[config.mk]
export PLATFORM = asap7
export DESIGN_NAME = uart_rx
export DESIGN_NICKNAME = d
export VERILOG_FILES = /design/src/rtl/uart_rx.sv
export SDC_FILE = /design/constraint.sdc
export NUM_CORES = 1
export LEC_CHECK = 0
export ABC_AREA = 1
export BUFFER_PORTS_ARGS = -buffer_cell BUFx4_ASAP7_75t_R
export CAP_MARGIN = 40
export CORE_MARGIN = 1.2
export CORE_UTILIZATION = 45
export CORNER = TC
export CTS_CLUSTER_SIZE = 25
export DETAILED_ROUTE_END_ITERATION = 7
export GPL_TIMING_DRIVEN = 0
export PLACE_DENSITY_LB_ADDON = 0.3
export SLEW_MARGIN = 30
export SYNTH_ARGS = -nofsm -noshare
export SYNTH_HDL_FRONTEND = slang
export SYNTH_SLANG_ARGS = --single-unit
export TNS_END_PERCENT = 50
[constraint.sdc]
# times in ps, capacitances in fF
create_clock -name clk -period 270 [get_ports clk]
set_input_delay 13.5 -clock clk [delete_from_list [all_inputs] [get_ports clk]]
set_output_delay 13.5 -clock clk [all_outputs]
set_load 2 [all_outputs]
[src/rtl/uart_rx.sv]
// 8N1 UART receiver: 2-flop synchronized input, mid-bit sampling timed from the
// detected start edge, registered data/valid/busy/framing-error outputs.
module uart_rx #(
  parameter int unsigned CLK_FREQ_HZ = 100000000,
  parameter int unsigned BAUD_RATE   = 115200
) (
  input  logic       clk,
  input  logic       rst_n,
  input  logic       rx,
  output logic [7:0] rx_data,
  output logic       rx_valid,
  output logic       rx_busy,
  output logic       frame_err
);

  localparam int unsigned CLKS_PER_BIT = CLK_FREQ_HZ / BAUD_RATE;
  localparam int unsigned CNT_W        = 16;
  localparam int unsigned DATA_W       = 8;
  localparam logic [CNT_W-1:0] CNT_BIT_END  = CNT_W'(CLKS_PER_BIT - 1);
  localparam logic [CNT_W-1:0] CNT_HALF_END = CNT_W'(CLKS_PER_BIT / 2 - 1);

  typedef enum logic [2:0] {
    IDLE,
    START_BIT,
    DATA_BITS,
    STOP_BIT,
    CLEANUP
  } state_e;

  logic              sync1_q, sync2_q;
  logic              rx_s;
  state_e            state_q, state_d;
  logic [CNT_W-1:0]  cnt_q, cnt_d;
  logic [2:0]        bit_idx_q, bit_idx_d;
  logic [DATA_W-1:0] shift_q, shift_d;
  logic [DATA_W-1:0] rx_data_q, rx_data_d;
  logic              rx_valid_q, rx_valid_d;
  logic              rx_busy_q, rx_busy_d;
  logic              frame_err_q, frame_err_d;

  assign rx_s = sync2_q;

  // Metastability guard; resets to the idle-high line level.
  always_ff @(posedge clk or negedge rst_n) begin
    if (!rst_n) begin
      sync1_q <= 1'b1;
      sync2_q <= 1'b1;
    end else begin
      sync1_q <= rx;
      sync2_q <= sync1_q;
    end
  end

  always_ff @(posedge clk or negedge rst_n) begin
    if (!rst_n) begin
      state_q     <= IDLE;
      cnt_q       <= '0;
      bit_idx_q   <= '0;
      shift_q     <= '0;
      rx_data_q   <= '0;
      rx_valid_q  <= 1'b0;
      rx_busy_q   <= 1'b0;
      frame_err_q <= 1'b0;
    end else begin
      state_q     <= state_d;
      cnt_q       <= cnt_d;
      bit_idx_q   <= bit_idx_d;
      shift_q     <= shift_d;
      rx_data_q   <= rx_data_d;
      rx_valid_q  <= rx_valid_d;
      rx_busy_q   <= rx_busy_d;
      frame_err_q <= frame_err_d;
    end
  end

  always_comb begin
    state_d     = state_q;
    cnt_d       = cnt_q;
    bit_idx_d   = bit_idx_q;
    shift_d     = shift_q;
    rx_data_d   = rx_data_q;
    rx_valid_d  = 1'b0;
    frame_err_d = 1'b0;

    unique case (state_q)
      IDLE: begin
        cnt_d     = '0;
        bit_idx_d = '0;
        if (!rx_s) state_d = START_BIT;
      end
      // Half a bit in: a line back high here was only a glitch.
      START_BIT: begin
        if (cnt_q == CNT_HALF_END) begin
          cnt_d   = '0;
          state_d = rx_s ? IDLE : DATA_BITS;
        end else begin
          cnt_d = cnt_q + CNT_W'(1);
        end
      end
      DATA_BITS: begin
        if (cnt_q == CNT_BIT_END) begin
          cnt_d              = '0;
          shift_d[bit_idx_q] = rx_s;
          if (bit_idx_q == 3'd7) begin
            bit_idx_d = '0;
            state_d   = STOP_BIT;
          end else begin
            bit_idx_d = bit_idx_q + 3'd1;
          end
        end else begin
          cnt_d = cnt_q + CNT_W'(1);
        end
      end
      STOP_BIT: begin
        if (cnt_q == CNT_BIT_END) begin
          cnt_d   = '0;
          state_d = CLEANUP;
          if (rx_s) begin
            rx_data_d  = shift_q;
            rx_valid_d = 1'b1;
          end else begin
            frame_err_d = 1'b1;
          end
        end else begin
          cnt_d = cnt_q + CNT_W'(1);
        end
      end
      // Wait out a held-low line so a break yields a single error.
      CLEANUP: begin
        cnt_d = '0;
        if (rx_s) state_d = IDLE;
      end
      default: state_d = IDLE;
    endcase

    rx_busy_d = (state_d != IDLE);
  end

  assign rx_data   = rx_data_q;
  assign rx_valid  = rx_valid_q;
  assign rx_busy   = rx_busy_q;
  assign frame_err = frame_err_q;

endmodule

==> results_dict.tcl, run 1 <==
set metrics [dict create \
    crit_path_cell_trace "NAND2x1 > NOR2x1 > NAND2x2 > NOR2x2 > NAND2x2 > OR2x2 > BUFx6f > BUFx12f > NAND2x2 > OAI21x1" \
    drt_iter0_drc 32 \
    clk_latency_ps 55 \
    synth_cells 288 \
    outcome "finished, violations left" \
    clockBufferDepth 2 \
    synth-simple-area-share_pct 34.5 \
    final_max_slew_viol_count 0 \
    grt_overflow 0 \
    worst_slack_ps -12.4 \
    fin_crit_sh_pct 105 \
    min_to "sync1_q" \
    reg2reg_to "rx_data[6]" \
    cp.required_ps 305 \
    core-area_um2 85.3 \
    grt_pass1_vias 2513 \
    r2r_setup_slack_ps -12 \
    violations "negative setup slack" \
    max-slew-margin-rel_pct 43.0 \
    worstReg2RegStart "cnt_q[4]" \
    cts-root-buf "BUFx2" \
    via_count 2565 \
    grt_pass1_wl_mm 1.12 \
    io-pin-count 14 \
    synth_compound_area_share_pct 12.8 \
    dp_hpwl_um 434 \
    gp_congestion 0.572 \
    avgSynthCellArea_um2 0.137 \
    p_switching_w 0.0000695 \
    power_density_mw_per_mm2 4580 \
    area_growth_pct 25.4 \
    utilization_pct 58.2 \
    netlist_area_um2 39.6 \
    cts.clk_slew.worst_paths_ps 37 \
    synth_comb_area_leader "simple AND/OR/NAND/NOR gates" \
    power.leakage_nw 46.0 \
    start_util_pct 46.4 \
    holdWs_ps 11.8 \
    total_power_w 0.000227 \
    fillers 441 \
    num_rows 34 \
    ys_types 27 \
    fin_tns_setup_ps -76.1 \
    ir_drop_v 0.00175 \
    final-setup-viol-count 17 \
    holdCritStartpoint "rx" \
    clock-sinks 43 \
    arrival_ps 318 \
    globalRouteTotalUtil_pct 6.24 \
    rr_worst_depth 10 \
    yosysTopAreaCell "DFFASRHQNx1" \
    cp-start-kind "flop" \
    endpoint_kind "flop" \
    holdPathStages 4 \
    io_buffer_count 13 \
    synth_seq_cells 43 \
    vias_per_cell 5.53 \
    synth-seq-area-share_pct 41.2 \
    skew_ps 5.32 \
    dieArea_um2 139 \
    power_frac_comb_pct 5.6 \
    grt_max_degree 42 \
    wl_per_cell_um 1.41 \
    ant_nets 0 \
    synth-xor-area-share_pct 2.84 \
    n_antenna_cell 0 \
    tightest_slew_ps 182 \
    cp_max_fo 8 \
    htree_levels 2 \
    path_class "flop to flop" \
    pwr-share-seq_pct 47.6 \
    cts_buffers 5 \
    ys_warn_count 1 \
    wl_um 653 \
    ys_top_cells_by_area "DFFASRHQNx1, NAND2x1, NOR2x1" \
    hold_class "input pin to flop" \
    die_y_um 11.8 \
    drive_gt1_share_pct 29.5 \
    die_x_um 11.8 \
    intPower_w 0.000158 \
    rsz0062_at_grt "yes" \
    clkPwrFrac_pct 46.8 \
    drv_cap 0 \
    drt_pre_antenna_iters 2 \
    slowest_stage "DFFASRHQNx1" \
    fin_crit_ps 282 \
    post-synth-top-area-fraction_pct 41.2 \
    drc 0 \
    swShare_pct 30.5 \
    final_nets 398 \
    synth_adder_area_share_pct 0 \
    critical_path.most_common_cell "NAND2x2" \
    crit_path_max_incr_delay_ps 82 \
    fmax_mhz 3540 \
    cts_tree "done" \
    hold_violations 0 \
]
layout by cell type, fill, tap and decap left out:
cell / Yosys / layout
TIEHIx1: 1 / 43
OA21x2: 1 / 1
AO21x1: 10 / 10
NAND3x1: 6 / 6
OR4x2: 1 / 1
INVx1: 50 / 49
AOI21x1: 9 / 9
BUFx12f: 1 / 1
AND4x1: 1 / 1
INVx2: 2 / 3
OAI21x1: 26 / 26
OR2x2: 2 / 2
NOR3x1: 8 / 8
NOR2x1: 37 / 36
OR3x1: 2 / 2
AND2x2: 8 / 8
AND3x1: 7 / 5
NAND2x1: 42 / 41
XOR2x2: 4 / 4
NAND2x2: 8 / 9
DFFASRHQNx1: 43 / 43
NAND3x2: 1 / 1
AND2x4: 1 / 1
BUFx4: 0 / 13
NOR2x2: 7 / 8
XNOR2x2: 3 / 3
BUFx6f: 4 / 6
BUFx2: 3 / 17
BUFx4f: 0 / 1
BUFx8: 0 / 2
BUFx3: 0 / 34
AND3x2: 0 / 2
synthesized netlist by cell type:
master,count
NOR2x2,7
INVx2,2
NAND3x2,1
AND2x2,8
INVx1,50
DFFASRHQNx1,43
AND3x1,7
NAND3x1,6
OA21x2,1
OR4x2,1
BUFx6f,4
OAI21x1,26
AND4x1,1
XNOR2x2,3
NOR2x1,37
NOR3x1,8
BUFx12f,1
AND2x4,1
NAND2x2,8
NAND2x1,42
XOR2x2,4
TIEHIx1,1
OR2x2,2
BUFx2,3
AOI21x1,9
OR3x1,2
AO21x1,10
metrics by stage:
step,cell area (um^2),worst slack [ps],instances
floorplan,41.5,-22.8,330
global placement,44.8,-42.1,411
detailed placement,44.8,-44.9,411
CTS,49.4,-9.65,463
global route,49.6,-19.9,464
finish,49.6,-12.4,464
what timing repair did:
action,in CTS,in global routing
setup endpoints to repair,31,29
pin swaps,11,3
cloned,2,0
gates resized for setup,5,2
endpoints found under the hold margin,44,0
hold buffers,8,0
setup buffers,34,1
logic make-up (layout without fill, tap and decap cells):
| logic type | after synthesis | in the layout |
|---|---|---|
| flops | 43 | 43 |
| buf+inv | 60 | 126 |
| compound gates | 46 | 46 |
| simple gates | 131 | 131 |
| xor+xnor | 7 | 7 |
| other cells | 1 | 43 |
per-layer routing:
metal | part of all wire [%] | track usage [%] | wire [um] | vias up
M1 | - | - | - | 1047
M3 | 54 | 13.7 | 350 | 81
M4 | 6.1 | 1.51 | 40 | 13
M7 | 0 | 0 | 0 | -
M5 | 2.0 | 1.41 | 13 | 0
M6 | 0 | 0 | 0 | 0
M2 | 38 | 13.6 | 248 | 1424
power by group through the flow:
stage | clock (W) | sequential, W | combinational, W
after global placement | 0 | 0.000113 | 0.0000106
after global routing | 0.000114 | 0.000108 | 0.0000138
after detailed placement | 0 | 0.000113 | 0.0000106
after floorplan | 0 | 0.000113 | 0.00000589
final | 0.000106 | 0.000108 | 0.0000127
after CTS | 0.000109 | 0.000108 | 0.0000127
state kept, by name (all words and copies together) (netlist names):
name       count
rx_data        8
state_q        3
shift_q        8
rx_s           1
rx_valid       1
frame_err      1
rx_busy        1
bit_idx_q      3
cnt_q         16
sync1_q        1
worst max-delay path: cells and delay by family (launching register included):
family / cells / cell delay [ps]
AND/OR/NAND/NOR: 7 / 125
flip-flops: 1 / 82
buffers and inverters: 2 / 44
AO/OA/AOI/OAI: 1 / 7
cell type report:
class	count	area (um^2)	share of cell area, %
Inverter	52	2.32	4.67
Tap cell	68	1.98	4.00
Timing Repair Buffer	58	5.29	10.7
Sequential cell	43	16.3	32.9
Buffer	8	1.06	2.15
Clock buffer	8	0.787	1.59
Tie cell	43	1.88	3.79
Multi-Input combinational cell	184	20.0	40.3
worst max path at each step:
stage / start / cells after the start / to
2_1_floorplan: cnt_q[12] / 10 / rx_data[7]
3_3_place_gp: cnt_q[12] / 10 / rx_data[7]
3_5_place_dp: cnt_q[12] / 10 / rx_data[7]
4_1_cts: cnt_q[4] / 10 / rx_data[6]
5_1_grt: cnt_q[4] / 10 / rx_data[6]
6_report: cnt_q[4] / 10 / rx_data[6]
(Power assumes the default switching activity.)
==> inputs of run 2 (changes only) <==
--- a/config.mk
+++ b/config.mk
@@ -8,6 +8,7 @@
 export ABC_AREA = 1
 export BUFFER_PORTS_ARGS = -buffer_cell BUFx4_ASAP7_75t_R
 export CAP_MARGIN = 40
+export CORE_ASPECT_RATIO = 1.2
 export CORE_MARGIN = 1.2
 export CORE_UTILIZATION = 45
 export CORNER = TC
==> constraint.sdc (replaced) <==
# times in ps, capacitances in fF
create_clock -name clk -period 350 [get_ports clk]
set_input_delay 17.5 -clock clk [delete_from_list [all_inputs] [get_ports clk]]
set_output_delay 17.5 -clock clk [all_outputs]
set_load 2 [all_outputs]
==> results_dict.tcl, run 2 (synthesis results as in run 1) <==
set metrics [dict create \
    layout_commonest_cell "INVx1" \
    grt_pass1_wl_mm 1.00 \
    die_x_um 11.0 \
    final-setup-viol-count 0 \
    hold_class "input pin to asynchronous set/reset pin" \
    htree_levels 2 \
    drt_pre_antenna_iters 3 \
    post-place-ws_ps 31.9 \
    dp_hpwl_um 429 \
    globalRouteTotalUtil_pct 5.31 \
    reg2reg_to "rx_data[7]" \
    drt_iter0_drc 50 \
    endpoint_kind "flop" \
    clk_latency_ps 55 \
    cts-root-buf "BUFx2" \
    area_growth_pct 16.4 \
    io_buffer_count 13 \
    grt_pass1_vias 2363 \
    clock-sinks 43 \
    rsz0062_at_grt "no" \
    outcome "finished clean" \
    via_count 2314 \
    highest_layer "M5" \
    top_register "cnt_q" \
    final_nets 361 \
    cp.required_ps 386 \
    cts_tree "done" \
    path_class "flop to flop" \
    grt_overflow 0 \
    dieArea_um2 139 \
    core-area_um2 84.7 \
    r2r_setup_slack_ps 28 \
    fin_crit_ps 322 \
    ant_nets 0 \
    die_y_um 12.7 \
    worst_slack_ps 27.7 \
    start_util_pct 46.7 \
    worstReg2RegStart "cnt_q[13]" \
    clockBufferDepth 2 \
    drc 0 \
    wl_per_cell_um 1.28 \
    gp_congestion 0.527 \
    n_antenna_cell 0 \
    tightest_slew_ps 177 \
    num_rows 37 \
    vias_per_cell 5.34 \
    drive_gt1_share_pct 20.9 \
    wl_m4_um 17 \
    drv_cap 0 \
    placed_cell_area_um2 44.9 \
    wl_m3_um 307 \
    dp_cells 417 \
    max-slew-margin-rel_pct 44.6 \
    fin_tns_setup_ps 0 \
    power_density_mw_per_mm2 3500 \
    fillers 460 \
    arrival_ps 358 \
    fin_crit_sh_pct 92.1 \
    final_max_slew_viol_count 0 \
    regArea_um2 16.3 \
    wirelength_m2_um 220 \
    io-pin-count 14 \
    design_area_um2 46.1 \
    cp-start-kind "flop" \
    fin_cells 433 \
    grt_max_degree 42 \
    multi_input_area_um2 19.8 \
    fmax_mhz 3100 \
    holdWs_ps 13.6 \
    wl_um 554 \
    final_cell_mix "INVx1, DFFASRHQNx1, TIEHIx1, NAND2x1, NOR2x1" \
    crit_start "cnt_q[13]" \
    cts.clk_slew.worst_paths_ps 42 \
    ir_drop_v 0.00177 \
    hold_violations 0 \
    endpoint "rx_data[7]" \
    skew_ps 5.51 \
    rr_worst_depth 10 \
    power.leakage_nw 37.3 \
    cts_setup_buffers 0 \
    cts_buffers 5 \
    largest_reg_flops 16 \
    cp_max_fo 10 \
]
[run 2: cell type report]
cell class                 count  share of cell area [%]
timing repair buffer          21                    4.15
inverter                      52                    5.00
clock buffer                   5                   0.791
sequential                    43                    35.4
tap                           74                    4.69
buffer                         8                    2.31
clock inverter                 3                   0.506
tie                           43                    4.08
multi-input combinational    184                    43.1
[run 2: metal layers]
layer / up-vias / global-route usage [%]
M7: - / 0
M6: 0 / 0
M5: 0 / 1.03
M4: 9 / 1.20
M3: 51 / 12.0
M2: 1282 / 11.3
M1: 972 / -
[run 2: timing repair]
item,in CTS,in global routing
endpoints found under the hold margin,44,0
hold buffers,8,0
gates resized for setup,0,0
[run 2: worst min path at each step]
stage          endpoint  cells after the start  slack, ps
2_1_floorplan      rx_s                      0         -9
3_3_place_gp    sync1_q                      1         30
3_5_place_dp    sync1_q                      1         30
4_1_cts         sync1_q                      4         11
5_1_grt         sync1_q                      4         11
6_report           rx_s                      5         14
[run 2: where the power goes]
group	switching, W	leakage (nW)	internal [W]
clock	0.0000495	0.597	0.0000185
combinational	0.00000776	30.3	0.00000193
sequential	0.0000000871	6.38	0.0000834
total	0.0000574	37.3	0.000104
[run 2: worst max-delay path, stage by stage (launching register included)]
cell and delay (ps):
DFFASRHQNx1 89, NAND2x2 23, NOR2x1 20, NAND2x2 28, NOR2x2 32, NAND2x2 19, OR2x2 23, BUFx6f 21
BUFx12f 23, NAND2x2 10, OAI21x1 8
[run 2: through the flow]
step                      util (%)  power [W]
after floorplan                  -  0.0000914
after global placement        53.0  0.0000950
after detailed placement      53.0  0.0000950
after CTS                     54.4   0.000164
after global routing          54.4   0.000168
final                         54.4   0.000161
==> inputs of run 3 (changes only) <==
--- a/config.mk
+++ b/config.mk
@@ -14,7 +14,6 @@
 export CORNER = TC
 export CTS_CLUSTER_SIZE = 25
 export DETAILED_ROUTE_END_ITERATION = 7
-export GPL_TIMING_DRIVEN = 0
 export PLACE_DENSITY_LB_ADDON = 0.3
 export SLEW_MARGIN = 30
 export SYNTH_ARGS = -nofsm -noshare
==> constraint.sdc (replaced) <==
# times in ps, capacitances in fF
create_clock -name clk -period 370 [get_ports clk]
set_input_delay 18.5 -clock clk [delete_from_list [all_inputs] [get_ports clk]]
set_output_delay 18.5 -clock clk [all_outputs]
set_load 2 [all_outputs]
==> results_dict.tcl, run 3 (synthesis results as in run 1) <==
set metrics [dict create \
    cts_buffers 5 \
    grt_pass1_wl_um 996 \
    clock-sinks 43 \
    r2r_setup_slack_ps 46 \
    gp_congestion 0.532 \
    power_density_mw_per_mm2 3610 \
    num_rows 37 \
    wl_um 556 \
    arrival_ps 361 \
    fin_crit_sh_pct 87.5 \
    clk_latency_ps 56 \
    drv_cap 0 \
    fmax_mhz 3090 \
    path_class "flop to flop" \
    hold_buffers 8 \
    wl_per_cell_um 1.30 \
    fillers 457 \
    final_max_slew_viol_count 0 \
    tightest_slew_ps 183 \
    cts.clk_slew.worst_paths_ps 43 \
    cts_resized 0 \
    vias_per_cell 5.47 \
    endpoint_kind "flop" \
    cp_max_fo 16 \
    holdWs_ps 12.3 \
    path_buf_inv 0 \
    power.leakage_nw 35.1 \
    critPathTopFamily "simple AND/OR/NAND/NOR gates" \
    layout_commonest_cell "INVx1" \
    rsz0062_at_grt "no" \
    drc 0 \
    critical_path.most_common_cell "NAND2x2" \
    area_growth_pct 14.6 \
    die_x_um 11.0 \
    hold_violations 0 \
    max-slew-margin-rel_pct 42.9 \
    outcome "finished clean" \
    globalRouteTotalUtil_pct 5.29 \
    dp_hpwl_um 432 \
    cts_tree "done" \
    dieArea_um2 139 \
    busiest_layer "M3" \
    crit_path_max_incr_delay_ps 89 \
    grt_max_degree 42 \
    n_antenna_cell 0 \
    core-area_um2 84.7 \
    grt_pass1_vias 2314 \
    clockBufferDepth 2 \
    final_cell_mix "INVx1, DFFASRHQNx1, TIEHIx1, NAND2x1, NOR2x1" \
    grtUsagem2_pct 11.5 \
    final-setup-viol-count 0 \
    cp.required_ps 408 \
    skew_ps 6.38 \
    die_y_um 12.7 \
    io-pin-count 14 \
    cts_setup_buffers 0 \
    ant_nets 0 \
    grt_use_m4_pct 1.20 \
    io_buffer_count 13 \
    drive_gt1_share_pct 19.5 \
    ir_drop_v 0.00159 \
    top_register "cnt_q" \
    fin_crit_ps 324 \
    cts-root-buf "BUFx2" \
    start_util_pct 46.7 \
    crit_path_cell_trace "NAND2x2 > NOR2x1 > NAND2x2 > NOR2x2 > NAND2x2 > OR2x2 > NAND2x1 > OAI21x1" \
    m3_usage_pct 11.7 \
    final_nets 355 \
    htree_levels 2 \
    slowest_stage "DFFASRHQNx1" \
    drt_pre_antenna_iters 2 \
    hold_class "input pin to flop" \
    cp-start-kind "flop" \
    largest_reg_flops 16 \
    grt_overflow 0 \
    drt_iter0_drc 51 \
    via_count 2335 \
    fin_tns_setup_ps 0 \
]
-- run 3: cell count changes in the layout (fill, tap and decap cells not counted), sizes merged --
cell,before,now
INV,55,54
BUF,34,29
-- run 3: cell type report --
cell class | instances | area, um^2 | share of cell area, %
clock buffer | 6 | 0.569 | 1.25
clock inverter | 2 | 0.175 | 0.386
inverter | 52 | 2.30 | 5.08
multi-input combinational | 184 | 19.8 | 43.8
sequential | 43 | 16.3 | 36.0
tap | 74 | 2.16 | 4.76
tie | 43 | 1.88 | 4.15
timing repair buffer | 23 | 2.08 | 4.60
-- run 3: stage by stage --
step | instance area, um^2 | power, W | utilization, % | cells | setup WS [ps]
final | 45.3 | 0.000164 | 53.5 | 427 | 46.2
after global routing | 45.3 | 0.000170 | 53.5 | 427 | 34.2
after CTS | 45.3 | 0.000165 | 53.5 | 427 | 46.0
after detailed placement | 44.0 | 0.0000897 | 51.9 | 411 | 50.7
after global placement | 44.0 | 0.0000897 | 51.9 | 411 | 56.3
after floorplan | 41.4 | 0.0000864 | - | 330 | 73.5
-- run 3: final timing paths --
| kind | startpoint | endpoint | cells past startpoint |
|---|---|---|---|
| setup / recovery | cnt_q[13] | rx_data[4] | 8 |
| hold / removal | rx | sync1_q | 4 |
| setup reg to reg | cnt_q[13] | rx_data[4] | 8 |
| hold reg to reg | sync1_q | rx_s | 1 |
| max in group asynchronous | rst_n | state_q[2] | 5 |
| min in group asynchronous | rst_n | rx_s | 5 |
-- run 3: report_power, final --
group	switching, W	internal, W	total (W)
sequential	0.000000726	0.0000789	0.0000796
combinational	0.00000669	0.00000170	0.00000841
clock	0.0000477	0.0000281	0.0000758
-- run 3: worst register-to-register path, delay by kind of cell (launching register included) --
family / cells / stage delay (ps)
compound gates: 1 / 12
flops: 1 / 89
simple gates: 7 / 205
-- run 3: routing by layer --
metal	part of all wire, %	wire [um]	vias up
M7	0	0	-
M6	0	0	0
M1	-	-	960
M2	39	218	1305
M4	4.9	27	7
M5	1.3	7	0
M3	54	302	63
